===== src/rtl/accum_feeder_pkg.sv =====
// Shared types and default sizing for the accumulator feeder.
package accum_feeder_pkg;

    localparam int DEFAULT_DATA_W = 32;
    localparam int DEFAULT_DEPTH  = 4;

    typedef enum logic [1:0] {
        IDLE  = 2'd0,
        ISSUE = 2'd1,
        HOLD1 = 2'd2,
        HOLD2 = 2'd3
    } state_t;

endpackage


===== src/rtl/accum_feeder_fifo.sv =====
// Small circular sample FIFO; head is the oldest entry, valid whenever !empty.
module feeder_fifo
    import accum_feeder_pkg::*;
#(
    parameter int DATA_W = DEFAULT_DATA_W,
    parameter int DEPTH  = DEFAULT_DEPTH
) (
    input  logic              CLK,
    input  logic              RST,
    input  logic              push,
    input  logic [DATA_W-1:0] push_data,
    input  logic              pop,
    output logic              full,
    output logic              empty,
    output logic [DATA_W-1:0] head
);

    localparam int AW = $clog2(DEPTH);
    localparam logic [AW:0] FULL_CNT = (AW+1)'(DEPTH);

    logic [DATA_W-1:0] mem [DEPTH];
    logic [AW-1:0]     wr_ptr_reg;
    logic [AW-1:0]     rd_ptr_reg;
    logic [AW:0]       count_reg;
    logic              do_push;
    logic              do_pop;

    // Occupancy is registered, so a same-cycle pop never frees room for a push while full.
    assign full    = (count_reg == FULL_CNT);
    assign empty   = (count_reg == '0);
    assign do_push = push && !full;
    assign do_pop  = pop && !empty;
    assign head    = mem[rd_ptr_reg];

    always_ff @(posedge CLK) begin
        if (do_push) begin
            mem[wr_ptr_reg] <= push_data;
        end
    end

    always_ff @(posedge CLK) begin
        if (RST) begin
            wr_ptr_reg <= '0;
            rd_ptr_reg <= '0;
            count_reg  <= '0;
        end else begin
            if (do_push) begin
                wr_ptr_reg <= wr_ptr_reg + AW'(1);
            end
            if (do_pop) begin
                rd_ptr_reg <= rd_ptr_reg + AW'(1);
            end
            case ({do_push, do_pop})
                2'b10:   count_reg <= count_reg + (AW+1)'(1);
                2'b01:   count_reg <= count_reg - (AW+1)'(1);
                default: count_reg <= count_reg;
            endcase
        end
    end

endmodule


===== src/rtl/accum_feeder.sv =====
// Feeds queued samples to a 3-cycle downstream accumulator: one enable strobe,
// then the addend is held for two more cycles before the next sample may issue.
module accum_feeder
    import accum_feeder_pkg::*;
#(
    parameter int DATA_W = DEFAULT_DATA_W,
    parameter int DEPTH  = DEFAULT_DEPTH
) (
    input  logic              CLK,
    input  logic              RST,
    input  logic              in_valid,
    input  logic [DATA_W-1:0] in_data,
    output logic              in_ready,
    output logic              enable,
    output logic [DATA_W-1:0] value,
    output logic              busy,
    output logic [15:0]       issued_count
);

    state_t            state_reg;
    logic              enable_reg;
    logic [DATA_W-1:0] value_reg;
    logic [15:0]       issued_count_reg;

    logic              fifo_full;
    logic              fifo_empty;
    logic              fifo_push;
    logic              fifo_pop;
    logic [DATA_W-1:0] fifo_head;

    assign in_ready  = !fifo_full && !RST;
    assign fifo_push = in_valid && in_ready;
    assign fifo_pop  = !RST && !fifo_empty && ((state_reg == IDLE) || (state_reg == HOLD2));

    feeder_fifo #(
        .DATA_W (DATA_W),
        .DEPTH  (DEPTH)
    ) u_fifo (
        .CLK       (CLK),
        .RST       (RST),
        .push      (fifo_push),
        .push_data (in_data),
        .pop       (fifo_pop),
        .full      (fifo_full),
        .empty     (fifo_empty),
        .head      (fifo_head)
    );

    always_ff @(posedge CLK) begin
        if (RST) begin
            state_reg        <= IDLE;
            enable_reg       <= 1'b0;
            value_reg        <= '0;
            issued_count_reg <= '0;
        end else begin
            enable_reg <= 1'b0;
            case (state_reg)
                IDLE, HOLD2: begin
                    // Popping on the way into ISSUE makes enable and value appear together.
                    if (!fifo_empty) begin
                        value_reg  <= fifo_head;
                        enable_reg <= 1'b1;
                        state_reg  <= ISSUE;
                    end else begin
                        state_reg  <= IDLE;
                    end
                end
                ISSUE: begin
                    issued_count_reg <= issued_count_reg + 16'd1;
                    state_reg        <= HOLD1;
                end
                HOLD1: begin
                    state_reg <= HOLD2;
                end
                default: begin
                    state_reg <= IDLE;
                end
            endcase
        end
    end

    assign enable       = enable_reg;
    assign value        = value_reg;
    assign issued_count = issued_count_reg;
    assign busy         = !fifo_empty || (state_reg != IDLE);

endmodule


===== config.mk =====
export PLATFORM = ihp-sg13g2
export DESIGN_NAME = accum_feeder
export DESIGN_NICKNAME = d
export VERILOG_FILES = /design/src/rtl/accum_feeder_pkg.sv /design/src/rtl/accum_feeder_fifo.sv /design/src/rtl/accum_feeder.sv
export SDC_FILE = /design/constraint.sdc
export NUM_CORES = 1
export LEC_CHECK = 0
export BUFFER_PORTS_ARGS = -buffer_cell sg13g2_buf_2
export CAP_MARGIN = 15
export CORE_MARGIN = 30
export CORE_UTILIZATION = 58
export DETAILED_ROUTE_END_ITERATION = 12
export GPL_ROUTABILITY_DRIVEN = 0
export GPL_TIMING_DRIVEN = 0
export PLACE_DENSITY = 0.83
export SLEW_MARGIN = 20
export SYNTH_ARGS = -nofsm -noshare
export SYNTH_HDL_FRONTEND = slang
export SYNTH_SLANG_ARGS = --single-unit

===== constraint.sdc =====
create_clock -name CLK -period 1.5 [get_ports CLK]
set_input_delay 0.3 -clock CLK [delete_from_list [all_inputs] [get_ports CLK]]
set_output_delay 0.3 -clock CLK [all_outputs]
set_load 0.01 [all_outputs]

===== ihp-sg13g2_excerpts/config.mk =====
# Excerpt of ihp-sg13g2/config.mk
# The design's config.mk overrides what is set with ?=.
export DONT_USE_CELLS += \
sg13g2_lgcp_1 \
sg13g2_sighold \
sg13g2_slgcp_1 \
sg13g2_dfrbp_2
export CORE_MARGIN ?= 17.5
export PLACE_DENSITY ?= 0.65
export MIN_ROUTING_LAYER    ?= Metal2
export MAX_ROUTING_LAYER    ?= Metal5

===== ihp-sg13g2_excerpts/tech.lef =====
# Excerpt of ihp-sg13g2/lef/sg13g2_tech.lef
LAYER Metal2
  TYPE ROUTING ;
  DIRECTION VERTICAL ;
  PITCH 0.48 ;
  WIDTH 0.20 ;
END Metal2
LAYER Metal3
  TYPE ROUTING ;
  DIRECTION HORIZONTAL ;
  PITCH 0.42 ;
  WIDTH 0.20 ;
END Metal3
LAYER Metal4
  TYPE ROUTING ;
  DIRECTION VERTICAL ;
  PITCH 0.48 ;
  WIDTH 0.20 ;
END Metal4
LAYER Metal5
  TYPE ROUTING ;
  DIRECTION HORIZONTAL ;
  PITCH 0.42 ;
  WIDTH 0.20 ;
END Metal5
# Excerpt of ihp-sg13g2/lef/sg13g2_stdcell.lef
SITE CoreSite
  CLASS CORE ;
  SIZE 0.48 BY 3.78 ;
END CoreSite

===== ihp-sg13g2_excerpts/setRC.tcl =====
# Excerpt of ihp-sg13g2/setRC.tcl
# kohm/um and pF/um, for estimates until the routed wires are extracted.
set_layer_rc -layer Metal2 -resistance 2.53519E-03 -capacitance 1.69121E-04
set_layer_rc -layer Metal3 -resistance 1.54329E-03 -capacitance 1.82832E-04
set_layer_rc -layer Metal4 -resistance 6.31424E-04 -capacitance 1.66454E-04
set_layer_rc -layer Metal5 -resistance 6.84051E-04 -capacitance 8.57431E-05
set_wire_rc -signal -resistance 2.07259E-03 -capacitance 1.73072E-04
set_wire_rc -clock -resistance 2.48603E-03 -capacitance 1.44812E-04

===== ihp-sg13g2_excerpts/cells.lib =====
/* Excerpt of the cell library that the flow read, with its values unchanged. Cells: for some kinds
   of gate, the type with the most instances after synthesis of the first run. It also covers part
   of the worst setup path after synthesis of the first run. Some of that path's arcs have their
   delay table, with only the index points near the path's slews and loads. Where several tables fit
   an arc's edges, the slowest sets its delay; tables that set no delay on this path are left out.
   Everything else is left out. */
/* ihp-sg13g2/lib/sg13g2_stdcell_typ_1p20V_25C.lib */
library (sg13g2_stdcell_typ_1p20V_25C) {
  delay_model : table_lookup;
  capacitive_load_unit (1,pf);
  leakage_power_unit : "1pW";
  time_unit : "1ns";
  voltage_unit : "1V";
  nom_temperature : 25;
  nom_voltage : 1.2;
  operating_conditions (sg13g2_stdcell_typ_1p20V_25C) {
    process : 1;
    temperature : 25;
    voltage : 1.2;
  }
  lu_table_template (TIMING_DELAY_7x7ds1) {
    variable_1 : input_net_transition;
    variable_2 : total_output_net_capacitance;
  }
  cell (sg13g2_a21oi_1) {
    area : 9.072;
    cell_leakage_power : 114.477;
    pin (Y) {
      direction : "output";
      function : "!((A1*A2)+B1)";
    }
    pin (A1) {
      direction : "input";
      capacitance : 0.00301392;
    }
    pin (A2) {
      direction : "input";
      capacitance : 0.00304949;
    }
    pin (B1) {
      direction : "input";
      capacitance : 0.00287829;
    }
  }
  cell (sg13g2_buf_4) {
    area : 14.5152;
    pin (X) {
      direction : "output";
      function : "A";
      timing () {
        related_pin : "A";
        timing_sense : positive_unate;
        timing_type : combinational;
        cell_fall (TIMING_DELAY_7x7ds1) {
          index_1 ("0.0186, 0.0966, 0.174");
          index_2 ("0.001, 0.0936");
          values ( \
            "0.0624446, 0.126646", \
            "0.0998451, 0.165055", \
            "0.124525, 0.191821" \
          );
        }
      }
    }
    pin (A) {
      direction : "input";
      capacitance : 0.00370215;
    }
  }
  cell (sg13g2_buf_8) {
    area : 23.5872;
    pin (X) {
      direction : "output";
      function : "A";
      timing () {
        related_pin : "A";
        timing_sense : positive_unate;
        timing_type : combinational;
        cell_rise (TIMING_DELAY_7x7ds1) {
          index_1 ("0.3294, 0.6408");
          index_2 ("0.001, 0.1872, 0.312");
          values ( \
            "0.153844, 0.234287, 0.277558", \
            "0.202884, 0.292883, 0.335451" \
          );
        }
      }
    }
    pin (A) {
      direction : "input";
      capacitance : 0.00856578;
    }
  }
  cell (sg13g2_dfrbpq_1) {
    area : 48.9888;
    cell_leakage_power : 510.516;
    pin (Q) {
      direction : "output";
      function : "IQ";
    }
    pin (CLK) {
      direction : "input";
      capacitance : 0.00276968;
    }
    pin (D) {
      direction : "input";
      capacitance : 0.00141962;
    }
    pin (RESET_B) {
      direction : "input";
      capacitance : 0.00508666;
    }
    ff (IQ,IQN) {
      clear : "RESET_B'";
      clocked_on : "CLK";
      next_state : "D";
    }
  }
  cell (sg13g2_mux2_1) {
    area : 18.144;
    cell_leakage_power : 246.339;
    pin (X) {
      direction : "output";
      function : "(!S*A0)+(S*A1)";
      timing () {
        related_pin : "S";
        timing_sense : negative_unate;
        timing_type : combinational;
        when : "(A0 * !A1)";
        cell_fall (TIMING_DELAY_7x7ds1) {
          index_1 ("0.0186, 0.0966, 0.174");
          index_2 ("0.001, 0.0234");
          values ( \
            "0.138607, 0.204684", \
            "0.171992, 0.237997", \
            "0.193266, 0.259153" \
          );
        }
      }
    }
    pin (A0) {
      direction : "input";
      capacitance : 0.00278055;
    }
    pin (A1) {
      direction : "input";
      capacitance : 0.00288461;
    }
    pin (S) {
      direction : "input";
      capacitance : 0.00505031;
    }
  }
  cell (sg13g2_nand2_1) {
    area : 7.2576;
    cell_leakage_power : 81.2456;
    pin (Y) {
      direction : "output";
      function : "!(A*B)";
    }
    pin (A) {
      direction : "input";
      capacitance : 0.00288593;
    }
    pin (B) {
      direction : "input";
      capacitance : 0.00297812;
    }
  }
  cell (sg13g2_nand2b_1) {
    area : 9.072;
    pin (Y) {
      direction : "output";
      function : "!(!A_N*B)";
      timing () {
        related_pin : "A_N";
        timing_sense : positive_unate;
        timing_type : combinational;
        cell_fall (TIMING_DELAY_7x7ds1) {
          index_1 ("0.0186, 0.0966");
          index_2 ("0.001, 0.0234");
          values ( \
            "0.0626503, 0.158686", \
            "0.0948581, 0.191487" \
          );
        }
      }
    }
    pin (A_N) {
      direction : "input";
      capacitance : 0.00224218;
    }
    pin (B) {
      direction : "input";
      capacitance : 0.00302537;
    }
  }
  cell (sg13g2_nor2_1) {
    area : 7.2576;
    cell_leakage_power : 82.9235;
    pin (Y) {
      direction : "output";
      function : "!(A+B)";
    }
    pin (A) {
      direction : "input";
      capacitance : 0.00304068;
    }
    pin (B) {
      direction : "input";
      capacitance : 0.00291906;
    }
  }
  cell (sg13g2_nor4_2) {
    area : 21.7728;
    pin (Y) {
      direction : "output";
      function : "!(A+B+C+D)";
      timing () {
        related_pin : "D";
        timing_sense : negative_unate;
        timing_type : combinational;
        cell_rise (TIMING_DELAY_7x7ds1) {
          index_1 ("0.0186, 0.0966");
          index_2 ("0.001, 0.0468");
          values ( \
            "0.0622659, 0.339914", \
            "0.0865372, 0.365531" \
          );
        }
      }
    }
    pin (A) {
      direction : "input";
      capacitance : 0.00575888;
    }
    pin (B) {
      direction : "input";
      capacitance : 0.00571716;
    }
    pin (C) {
      direction : "input";
      capacitance : 0.00567206;
    }
    pin (D) {
      direction : "input";
      capacitance : 0.00553397;
    }
  }
}

* Yosys cells after proc, flatten, opt, wreduce, memory -nomap -nowiden *
Memories as Yosys holds them, arrays and structs flattened. A register that Yosys moved wholly into a read port is not among the register bits.
Index checks and enable logic that the tools add are counted.

storage, ports and cells
  bits in registers = 26
  bits of input ports = 35
  word-level logic and storage cells = 44
  memory bits (writable) = 128
  memories kept = 1
  bits in latches = 0
  output and inout port bits = 51
  bits in read-only memories = 0

cells by class
  divide/modulo/power cells = 0
  mux-type cells = 6
  shift-type cells = 0
  add/sub/neg operators = 5
  magnitude comparators = 0
  reduce and logical (&&, ||, !) cells = 18
  bitwise logic cells = 2
  equal/unequal tests = 6
  $mul = 0

memories
  memory      depth  bits a word  rd ports  clocked after Yosys merged registers in  wr ports  line                     source
  u_fifo.mem  4      32           1         1                                        1         accum_feeder_fifo.sv:21  logic [DATA_W-1:0] mem [DEPTH];

operator list
  operator               count
  $add 16x1->16 const B  1
  $eq 2x2->1 const B     3
  $logic_and 1x1->1      6
  $pmux 2 s3             1
  $pmux 3 s2             1
  $add 2x1->2 const B    2
  $eq 2x1->1 const B     2
  $mux 1                 4
  $reduce_bool 2->1      2
  $reduce_or 2->1        2
  $add 3x1->3 const B    1
  $eq 3x3->1 const B     1
  $logic_not 1->1        3
  $logic_not 3->1        1
  $sub 3x1->3 const B    1
  $logic_not 2->1        1
  $logic_or 1x1->1       2
  $not 1->1              2
  $reduce_and 2->1       1

* Depth between registers and ports, before layout *
Gate-level depths: netlist of the first run.

  word-level depth = 7
  gate-level depth with buffers = 7
  mapped depth without buffers = 4

* Cells and area by module *
A second synthesis of the first run with hierarchy kept.

second synthesis, totals
  cell total of the unflattened synthesis = 620
  area total of the unflattened synthesis = 15384.3 um^2

by module, submodules not included
  module        area an instance (um^2)  cells an instance  times used
  feeder_fifo   11169.4                  371                1
  accum_feeder  4214.9                   249                1

* Least setup slack after synthesis of the first run *
OpenSTA, ideal clock, no wires.

  kind = input to register
  from = in RST
  to = mem u_fifo.mem[0][10] (netlist name)
  path slack = 0.273 ns
  buffers on the path = 2
  required time = 1.378 ns
  stages = 5
  arrival time = 1.106 ns
  cell sequence = buf_4 -> nand2b_1 -> nor4_2 -> buf_8 -> mux2_1

between the ends
  cells in the longest elaborated chain, start to end = 6

RTL lines
  element                       line                     source
  from (decl)                   accum_feeder.sv:10       input logic RST,
  $logic_not 1->1               accum_feeder.sv:31       assign in_ready = !fifo_full && !RST;
  $logic_and 1x1->1             accum_feeder.sv:31
  $logic_and 1x1->1             accum_feeder.sv:32       assign fifo_push = in_valid && in_ready;
  $logic_and 1x1->1             accum_feeder_fifo.sv:31  assign do_push = push && !full;
  $mux 1                        accum_feeder_fifo.sv:36  if (do_push) begin
  $mux 1 (not written as such)  accum_feeder_fifo.sv:37  mem[wr_ptr_reg] <= push_data;
  to (decl)                     accum_feeder_fifo.sv:21

No other way between the ends.

* Final worst setup path of the first run *
  from = in RST
  to = out in_ready

between the ends
  cells in the longest elaborated chain, start to end = 2

RTL lines
  element            line                source
  $logic_not 1->1    accum_feeder.sv:31
  $logic_and 1x1->1  accum_feeder.sv:31
  to (decl)          accum_feeder.sv:13  output logic in_ready,

No other way between the ends.

* Cells and area after synthesis of the first run, for the excerpt's cell types *
instances and area
  cell type                      count  total area (um^2)
  dfrbpq_1                       186    9111.9
  mux2_1                         128    2322.4
  nand2_1                        69     500.8
  a21oi_1                        42     381.0
  nor2_1                         18     130.6
  buf_4                          9      130.6
  buf_8                          7      165.1
  nand2b_1                       3      27.2
  nor4_2                         2      43.5
  types not in the excerpt (28)  139    2346.0
  all cells                      603    15159.3

* Slew, load and delay along the worst setup path after synthesis of the first run *
OpenSTA, ideal clock, no wires.

launch
  kind = input to register
  input arrival = 0.3000 ns

arc by arc
  cell type  timing arc  edge in and out  slew at the input (ns)  fanout  load (pF)  arc delay (ns)  output arrival (ns)
  buf_4      A -> X      fall -> fall     0.0000                  8       0.0199     0.0666          0.3666
  nand2b_1   A_N -> Y    fall -> fall     0.0295                  2       0.0108     0.1094          0.4760
  nor4_2     D -> Y      fall -> rise     0.0760                  5       0.0363     0.2949          0.7709
  buf_8      A -> X      rise -> rise     0.3592                  10      0.0510     0.1804          0.9513
  mux2_1     S -> X      rise -> fall     0.0522                  1       0.0014     0.1542          1.1055

at the end point
  arrival time = 1.1055 ns
  required time = 1.3784 ns
  path slack = 0.2728 ns

==> flow_metrics.py, run 1 <==
metrics = {
    "run_status": {
        "status": "finished, violations left",
        "violations": "fanout limit",
    },
    "cts": {
        "ctsLongestPathBuffers": 3,
        "cts_sinks": 186,
        "clock_latency_ns": 0.38,
        "cts_htree_levels": 5,
        "cts_root_buf": "buf_8",
        "numCtsBuffers": 49,
        "cts_tree": "built",
        "clk_pin_slew_ns": 0.03,
    },
    "die": {
        "io_pins": 86,
        "num_tap_cells": 0,
        "rows": 42,
        "die_width_um": 221.7,
        "die_h_um": 221.7,
        "start_util_pct": 59.20,
        "dieArea_mm2": 0.04914,
        "core_mm2": 0.02560,
    },
    "sta": {
        "post-route-period-util_pct": 95.45,
        "finalHoldViolCount": 0,
        "drv_slew": 0,
        "fin_crit_ns": 1.432,
        "finalSetupViolCount": 0,
        "hold_ws_ns": 0.1339,
        "max_slew_margin_pct": 87.48,
        "max_freq_mhz": 698.5,
        "drv_fanout": 1,
        "setup_slack_ns": 0.06827,
        "clock_skew_ns": 0.01115,
        "worst_pin_slew_ns": 0.3139,
        "rsz0062_at_grt": "no",
    },
    "global_route": {
        "grt_max_degree": 17,
        "grt.total_usage_pct": 7.880,
        "grt_pass1_wl_mm": 43.45,
        "first_global_vias": 5858,
        "grt.overflow.total": 0,
        "antenna_found_initial": 0,
    },
    "cells_and_area": {
        "fin_util_pct": 74.73,
        "n_fill_cell": 983,
        "antennaDiodeCount": 0,
        "area_delta_synth_final_pct": 26.22,
        "multi_input_area_mm2": 0.005449,
        "layout_commonest_cell": "tiehi",
        "nets": 993,
        "layout_common_cells": "tiehi, dfrbpq_1, mux2_1",
        "drive_gt1_share_pct": 20.48,
        "regArea_mm2": 0.009114,
        "largest_reg_flops": 128,
        "stdcell_count": 962,
    },
    "flow_run": {
        "drv_cap": 0,
    },
    "power_and_ir_drop": {
        "irDropWorstVdd_v": 0.009606,
        "power.density_mw_per_mm2": 840.4,
        "total_power_w": 0.01608,
        "p_leak_nw": 557.3,
    },
    "synthesis": {
        "synth_area_mm2": 0.01516,
        "yosys.area.top_type": "dfrbpq_1",
        "yosys.cell_types.count": 37,
        "ys_warn_count": 1,
        "synthTopCellsByArea": "dfrbpq_1, mux2_1, mux4_1",
        "synth_seq_cells": 186,
        "ys_seq_area_share_pct": 60.11,
        "synthFlopType": "dfrbpq_1",
        "synth_top_area_share_pct": 60.11,
        "syn_avg_cell_area_um2": 25.14,
        "synthCells": 603,
    },
    "worst_setup_path": {
        "worstSetupPathType": "primary input to output port",
        "start_kind": "primary input",
        "crit_path_end_kind": "output port",
        "cp_data_arrival_time_ns": 1.13,
        "cp_max_fo": 8,
        "worst_ep_required_time_ns": 1.20,
    },
    "placed_design": {
        "port_buffers": 84,
        "dp_hpwl_mm": 21.77,
        "dp.cells": 906,
        "dpl_worst_slack_ns": -0.4144,
    },
    "drt": {
        "wl_per_cell_um": 30.00,
        "drt_iter0_drc": 251,
        "drtAntennaViolNets": 0,
        "routed_via_density": 5.649,
        "wirelength_mm": 28.86,
        "vias": 5434,
        "drcViolationCount": 0,
        "first_pass_iters": 4,
    },
    "worst_hold_path": {
        "hold_class": "primary input to flip-flop",
    },
}
[report_power, final]
group	internal, W	total, W	switching [W]
registers	0.00811	0.00849	0.000377
clock network	0.00318	0.00472	0.00155
logic	0.00160	0.00287	0.00127
[layer usage]
metal | up-vias | part of all wire, % | GRT usage (%) | wire length, µm
Metal5 | - | 0 | 0 | 0
Metal4 | 0 | 1.7 | 0.08928 | 496
Metal3 | 71 | 43 | 12.20 | 12480
Metal2 | 2510 | 55 | 20.07 | 15880
Metal1 | 2853 | - | - | -
[through the flow]
stage                     area (µm²)  TNS [ns]
final                          19130         0
after global routing           19130         0
after CTS                      19140         0
after detailed placement       17510    -18.04
after global placement         17260         0
after floorplan                16500         0
[cell usage after synthesis (all sizes together), types with 6 or more instances]
| cell type | n |
|---|---|
| a21oi | 43 |
| mux4 | 32 |
| buf | 43 |
| nand4 | 6 |
| xnor2 | 9 |
| nor2 | 20 |
| mux2 | 130 |
| nand2 | 70 |
| dfrbpq | 186 |
| nand3 | 6 |
| inv | 9 |
| o21ai | 9 |
[worst max-delay path: stages]
cell and delay (ns):
buf_4 0.09, buf_1 0.12, buf_2 0.17, buf_1 0.13
buf_2 0.14, nor2_1 0.08, buf_2 0.09
[worst paths after layout]
| kind | to | startpoint | cells after the start | slack (ns) |
|---|---|---|---|---|
| max | in_ready | RST | 7 | 0.07 |
| min | u_fifo.mem[2][0] | in_data[0] | 2 | 0.13 |
| max reg2reg | value[0] | state_reg[1] | 9 | 0.09 |
| min reg2reg | value[26] | value[26] | 2 | 0.30 |
[kinds of logic after synthesis]
logic type	count (synthesis)	synth area share [%]
flip-flops	186	60.11
AO/OA/AOI/OAI	54	3.327
buffers and inverters	52	3.938
other	1	0.04788
multiplexers	162	23.63
XOR/XNOR	13	1.245
AND/OR/NAND/NOR	135	7.708
[layout make-up]
| type | count | share of cell area (%) |
|---|---|---|
| Clock inverter | 6 | 0.1707 |
| Sequential cell | 186 | 47.63 |
| Buffer | 42 | 2.627 |
| Tie cell | 186 | 7.055 |
| Multi-Input combinational cell | 364 | 28.48 |
| Clock buffer | 49 | 7.861 |
| Inverter | 9 | 0.2560 |
| Timing Repair Buffer | 120 | 5.926 |
[repair_timing]
action | in CTS | in global routing
gates resized for setup | 23 | 11
setup endpoints to repair | 115 | 42
hold buffers | 0 | 0
setup buffers | 2 | 0
pin swaps | 1 | 2
Power figures use the tool's default switching activity.
==> inputs of run 2 (changes only) <==
--- a/config.mk
+++ b/config.mk
@@ -8,11 +8,11 @@
 export BUFFER_PORTS_ARGS = -buffer_cell sg13g2_buf_2
 export CAP_MARGIN = 15
 export CORE_MARGIN = 30
-export CORE_UTILIZATION = 58
+export CORE_UTILIZATION = 45
 export DETAILED_ROUTE_END_ITERATION = 12
 export GPL_ROUTABILITY_DRIVEN = 0
 export GPL_TIMING_DRIVEN = 0
-export PLACE_DENSITY = 0.83
+export PLACE_DENSITY = 0.67
 export SLEW_MARGIN = 20
 export SYNTH_ARGS = -nofsm -noshare
 export SYNTH_HDL_FRONTEND = slang
==> run 2 against run 1 <==
The flow still finishes with violations (fanout limit). Hold slack better by 0.0090 ns. Clock skew shrank 0.0029 ns. Register-to-register slack better by 0.04 ns. Critical endpoint is now busy. Largest cell class unchanged.
==> flow_metrics.py, run 2 (synthesis gave the netlist of run 1 again) <==
metrics = {
    "cells_and_area": {
        "area_delta_synth_final_pct": 26.50,
        "n_fill_cell": 1690,
        "largest_reg_flops": 128,
        "layout_commonest_cell": "tiehi",
        "antennaDiodeCount": 0,
        "drive_gt1_share_pct": 20.64,
        "layout_common_cells": "tiehi, dfrbpq_1, mux2_1",
        "nets": 995,
    },
    "cts": {
        "ctsLongestPathBuffers": 3,
        "clk_pin_slew_ns": 0.03,
        "clock_latency_ns": 0.37,
        "numCtsBuffers": 49,
        "cts_root_buf": "buf_8",
        "cts_sinks": 186,
        "cts_tree": "built",
        "cts_htree_levels": 5,
    },
    "sta": {
        "max_freq_mhz": 710.5,
        "drv_fanout": 1,
        "finalSetupTns_ns": 0,
        "max_slew_margin_pct": 86.87,
        "drv_slew": 0,
        "hold_ws_ns": 0.1429,
        "worst_pin_slew_ns": 0.3293,
        "finalHoldViolCount": 0,
        "finalSetupViolCount": 0,
        "post-route-period-util_pct": 93.84,
        "fin_crit_ns": 1.408,
        "clock_skew_ns": 0.008271,
        "rsz0062_at_grt": "no",
    },
    "worst_setup_path": {
        "cp_max_fo": 8,
        "worstSetupPathType": "flip-flop to output port",
        "cp_data_arrival_time_ns": 1.11,
        "crit_path_end_kind": "output port",
        "worst_ep_required_time_ns": 1.20,
        "start_kind": "flip-flop",
    },
    "power_and_ir_drop": {
        "power.density_mw_per_mm2": 837.8,
        "p_sw_share_pct": 19.65,
        "seqPwrFrac_pct": 52.7,
        "p_int_w": 0.01291,
        "irDropWorstVdd_v": 0.02551,
        "p_leak_nw": 1007,
        "clockPowerShare_pct": 29.4,
        "p_sw_w": 0.003157,
        "power.combinational.fraction_pct": 17.9,
    },
    "drt": {
        "drt_iter0_drc": 189,
        "drcViolationCount": 0,
        "wirelength_mm": 28.03,
        "drtAntennaViolNets": 0,
        "wl_per_cell_um": 29.07,
        "routed_via_density": 5.440,
        "first_pass_iters": 4,
        "vias": 5244,
    },
    "die": {
        "die_h_um": 243.5,
        "die_width_um": 243.5,
        "io_pins": 86,
        "dieArea_mm2": 0.05931,
        "rows": 48,
        "start_util_pct": 45.69,
        "core_mm2": 0.03318,
        "num_tap_cells": 0,
    },
    "run_status": {
        "status": "finished, violations left",
        "violations": "fanout limit",
    },
    "global_route": {
        "grt.overflow.total": 0,
        "grt.total_usage_pct": 6.368,
        "antenna_found_initial": 0,
        "grt_pass1_wl_mm": 42.16,
        "grt_max_degree": 17,
        "first_global_vias": 5904,
    },
    "flow_run": {
        "drv_cap": 0,
    },
    "placed_design": {
        "port_buffers": 84,
        "dp_hpwl_mm": 21.29,
    },
    "worst_hold_path": {
        "hold_class": "primary input to flip-flop",
    },
}
[run 2: cell type report]
cell class,instances,area (µm²),share of cell area [%]
clock inverters,6,32.66,0.1703
repair buffers,122,1172,6.112
inverters,9,48.99,0.2555
plain buffers,42,502.6,2.621
flip-flops and latches,186,9114,47.53
multi-input cells,364,5452,28.43
clock buffers,49,1504,7.844
tie cells,186,1350,7.039
[run 2: path summary, 6_finish.rpt]
check                       from                end  slack (ns)  cells after the start
max reg2reg         state_reg[1]          value[11]        0.13                      9
max          u_fifo.count_reg[0]               busy        0.09                      4
min reg2reg            value[30]          value[30]        0.30                      2
min                  in_data[29]  u_fifo.mem[1][29]        0.14                      2
[run 2: metal layers]
layer	global-route usage (%)	vias to the layer above	routed length (µm)
Metal2	14.49	2356	14550
Metal4	0	2	78
Metal1	-	2862	-
Metal3	11.28	24	13400
Metal5	0	-	1
[run 2: power by group through the flow]
stage / registers, W / clock network [W] / logic [W]
detailed placement: 0.00852 / 0 / 0.00288
floorplan: 0.00846 / 0 / 0.00196
finish: 0.00846 / 0.00472 / 0.00288
global placement: 0.00850 / 0 / 0.00272
CTS: 0.00847 / 0.00478 / 0.00292
global route: 0.00854 / 0.00500 / 0.00315
[run 2: metrics by stage]
step / area, µm² / std cells / util (%) / total power, W / setup slack [ns]
floorplan: 16500 / 788 / - / 0.01043 / 0.2728
global route: 19180 / 964 / 57.79 / 0.01669 / 0.006636
detailed placement: 17510 / 906 / 52.77 / 0.01140 / -0.4039
CTS: 19120 / 963 / 57.63 / 0.01616 / 0.003790
global placement: 17260 / 872 / 52.03 / 0.01122 / 0.04335
finish: 19180 / 964 / 57.79 / 0.01607 / 0.09247
[run 2: worst max-delay path, cell delays in order, from the launching register on]
cell and delay (ns):
dfrbpq_2 0.21, buf_16 0.09, or3_2 0.18, or3_1 0.16
buf_2 0.09
[run 2: repair_timing]
action                                  4_1_cts  5_1_grt
setup buffers                                 2        2
pin swaps                                     1        2
resized for setup                            19       17
endpoints found under the setup margin      115       80
hold buffers                                  0        0
==> inputs of run 3 (changes only) <==
--- a/config.mk
+++ b/config.mk
@@ -13,6 +13,7 @@
 export GPL_ROUTABILITY_DRIVEN = 0
 export GPL_TIMING_DRIVEN = 0
 export PLACE_DENSITY = 0.67
+export RECOVER_POWER = 50
 export SLEW_MARGIN = 20
 export SYNTH_ARGS = -nofsm -noshare
 export SYNTH_HDL_FRONTEND = slang
==> run 3 against run 2 <==
The flow still finishes with violations (fanout limit). Sequential share of layout area is 0.30 points higher. Die area did not move. Register-to-register slack barely moved. Fmax down 0.15%. Final cell count unchanged. Worst setup slack got worse by 0.0021 ns. Critical path type unchanged. Critical endpoint unchanged.
==> flow_metrics.py, run 3 (synthesis gave the netlist of run 1 again) <==
metrics = {
    "run_status": {
        "violations": "fanout limit",
        "status": "finished, violations left",
    },
    "die": {
        "start_util_pct": 45.69,
        "die_h_um": 243.5,
        "die_width_um": 243.5,
        "dieArea_mm2": 0.05931,
        "io_pins": 86,
        "core_mm2": 0.03318,
        "rows": 48,
        "num_tap_cells": 0,
    },
    "cells_and_area": {
        "antennaDiodeCount": 0,
        "drive_gt1_share_pct": 15.04,
        "layout_common_cells": "tiehi, dfrbpq_1, mux2_1",
        "layout_commonest_cell": "tiehi",
        "area_delta_synth_final_pct": 25.71,
        "nets": 995,
        "fin_util_pct": 57.43,
        "stdcell_count": 964,
        "largest_reg_flops": 128,
    },
    "cts": {
        "cts_tree": "built",
        "cts_root_buf": "buf_8",
        "ctsLongestPathBuffers": 3,
        "numCtsBuffers": 49,
        "hold_buffers": 0,
        "cts_sinks": 186,
        "clk_pin_slew_ns": 0.03,
        "cts_htree_levels": 5,
        "clock_latency_ns": 0.37,
    },
    "power_and_ir_drop": {
        "power.combinational.fraction_pct": 17.6,
        "p_int_w": 0.01285,
        "p_leak_nw": 1008,
        "irDropWorstVdd_v": 0.01970,
        "power.density_mw_per_mm2": 839.9,
        "p_sw_share_pct": 19.70,
        "p_sw_w": 0.003154,
        "seqPwrFrac_pct": 52.8,
        "clockPowerShare_pct": 29.5,
    },
    "sta": {
        "drv_slew": 0,
        "post-route-period-util_pct": 93.98,
        "clock_skew_ns": 0.008587,
        "worst_pin_slew_ns": 0.5220,
        "finalHoldViolCount": 0,
        "max_freq_mhz": 709.4,
        "setup_slack_ns": 0.09035,
        "max_slew_margin_pct": 79.18,
        "finalSetupViolCount": 0,
        "drv_fanout": 1,
        "rsz0062_at_grt": "no",
        "fin_crit_ns": 1.410,
    },
    "global_route": {
        "grt_max_degree": 17,
        "grt_pass1_wl_mm": 42.16,
        "grtUsagemetal2_pct": 14.49,
        "antenna_found_initial": 0,
        "grt_util_metal4_pct": 0,
        "grt.overflow.total": 0,
        "grt.total_usage_pct": 6.368,
        "grt-busiest-layer": "Metal2",
        "grtUsagemetal3_pct": 11.28,
        "first_global_vias": 5904,
    },
    "placed_design": {
        "port_buffers": 84,
        "dp_hpwl_mm": 21.29,
        "dpl_worst_slack_ns": -0.4039,
        "dp.cells": 906,
    },
    "drt": {
        "routed_via_density": 5.446,
        "drcViolationCount": 0,
        "drt_iter0_drc": 201,
        "wl_per_cell_um": 28.99,
        "first_pass_iters": 4,
        "vias": 5250,
        "wirelength_mm": 27.95,
        "drtAntennaViolNets": 0,
    },
    "worst_setup_path": {
        "worst_ep_required_time_ns": 1.20,
        "crit_chain": "buf_16 > or3_2 > or3_1 > buf_2",
        "start_kind": "flip-flop",
        "max_stage_delay_ns": 0.21,
        "cp_max_fo": 8,
        "worstSetupPathType": "flip-flop to output port",
        "crit_path_end_kind": "output port",
        "cp_data_arrival_time_ns": 1.11,
        "r2r_slack_ns": 0.14,
        "slowest_stage": "dfrbpq_2",
    },
    "worst_hold_path": {
        "hold_class": "primary input to flip-flop",
    },
    "flow_run": {
        "drv_cap": 0,
    },
}
## run 3: changes by cell type in the layout (fill, tap and decap cells not counted)
cell	change
nor4_1	+1
and2_2	-1
buf_4	-2
and2_1	+1
buf_2	-49
nor4_2	-1
nor2b_1	+1
nor2b_2	-1
buf_1	+51
## run 3: cell type report
cell class / instances / area [µm²]
inverter: 9 / 48.99
fill: 1708 / 14130
clock buffer: 49 / 1504
multi-input combinational: 364 / 5436
sequential: 186 / 9114
buffer: 42 / 488.1
clock inverter: 6 / 32.66
tie: 186 / 1350
timing repair buffer: 122 / 1083
## run 3: power groups by stage
stage                     sequential [W]  clock, W  combinational [W]
after CTS                        0.00847   0.00478            0.00292
after global routing             0.00853   0.00500            0.00310
after detailed placement         0.00852         0            0.00288
after floorplan                  0.00846         0            0.00196
final                            0.00846   0.00472            0.00282
after global placement           0.00850         0            0.00272
## run 3: timing repair
item | CTS | global route
setup endpoints to repair | 115 | 80
pin swaps | 1 | 2
resized for setup | 19 | 17
setup buffers | 2 | 2
## run 3: critical path, delay by kind of cell, from the launching register on
kind,cells,cell delay (ns)
DFF,1,0.21
and+or+nand+nor,2,0.34
buffers and inverters,2,0.18
## run 3: metal layers
layer,vias to the layer above,wire [µm]
Metal3,33,13300
Metal1,2863,-
Metal5,-,4
Metal2,2352,14550
Metal4,2,93
## run 3: through the flow
step	hold slack [ns]	power, W	TNS (ns)	area, µm²
floorplan	0.2985	0.01043	0	16500
global placement	0.2864	0.01122	0	17260
detailed placement	0.2899	0.01140	-16.43	17510
CTS	0.1164	0.01616	0	19120
global route	0.1060	0.01663	0	19060
finish	0.1423	0.01601	0	19060
## run 3: path summary, 6_finish.rpt
path	startpoint	endpoint	depth (start not counted)
worst min-delay path	in_data[28]	u_fifo.mem[3][28]	2
worst min register to register	value[30]	value[30]	2
worst max-delay path	u_fifo.count_reg[0]	busy	4
worst max register to register	u_fifo.count_reg[2]	u_fifo.mem[1][12]	9
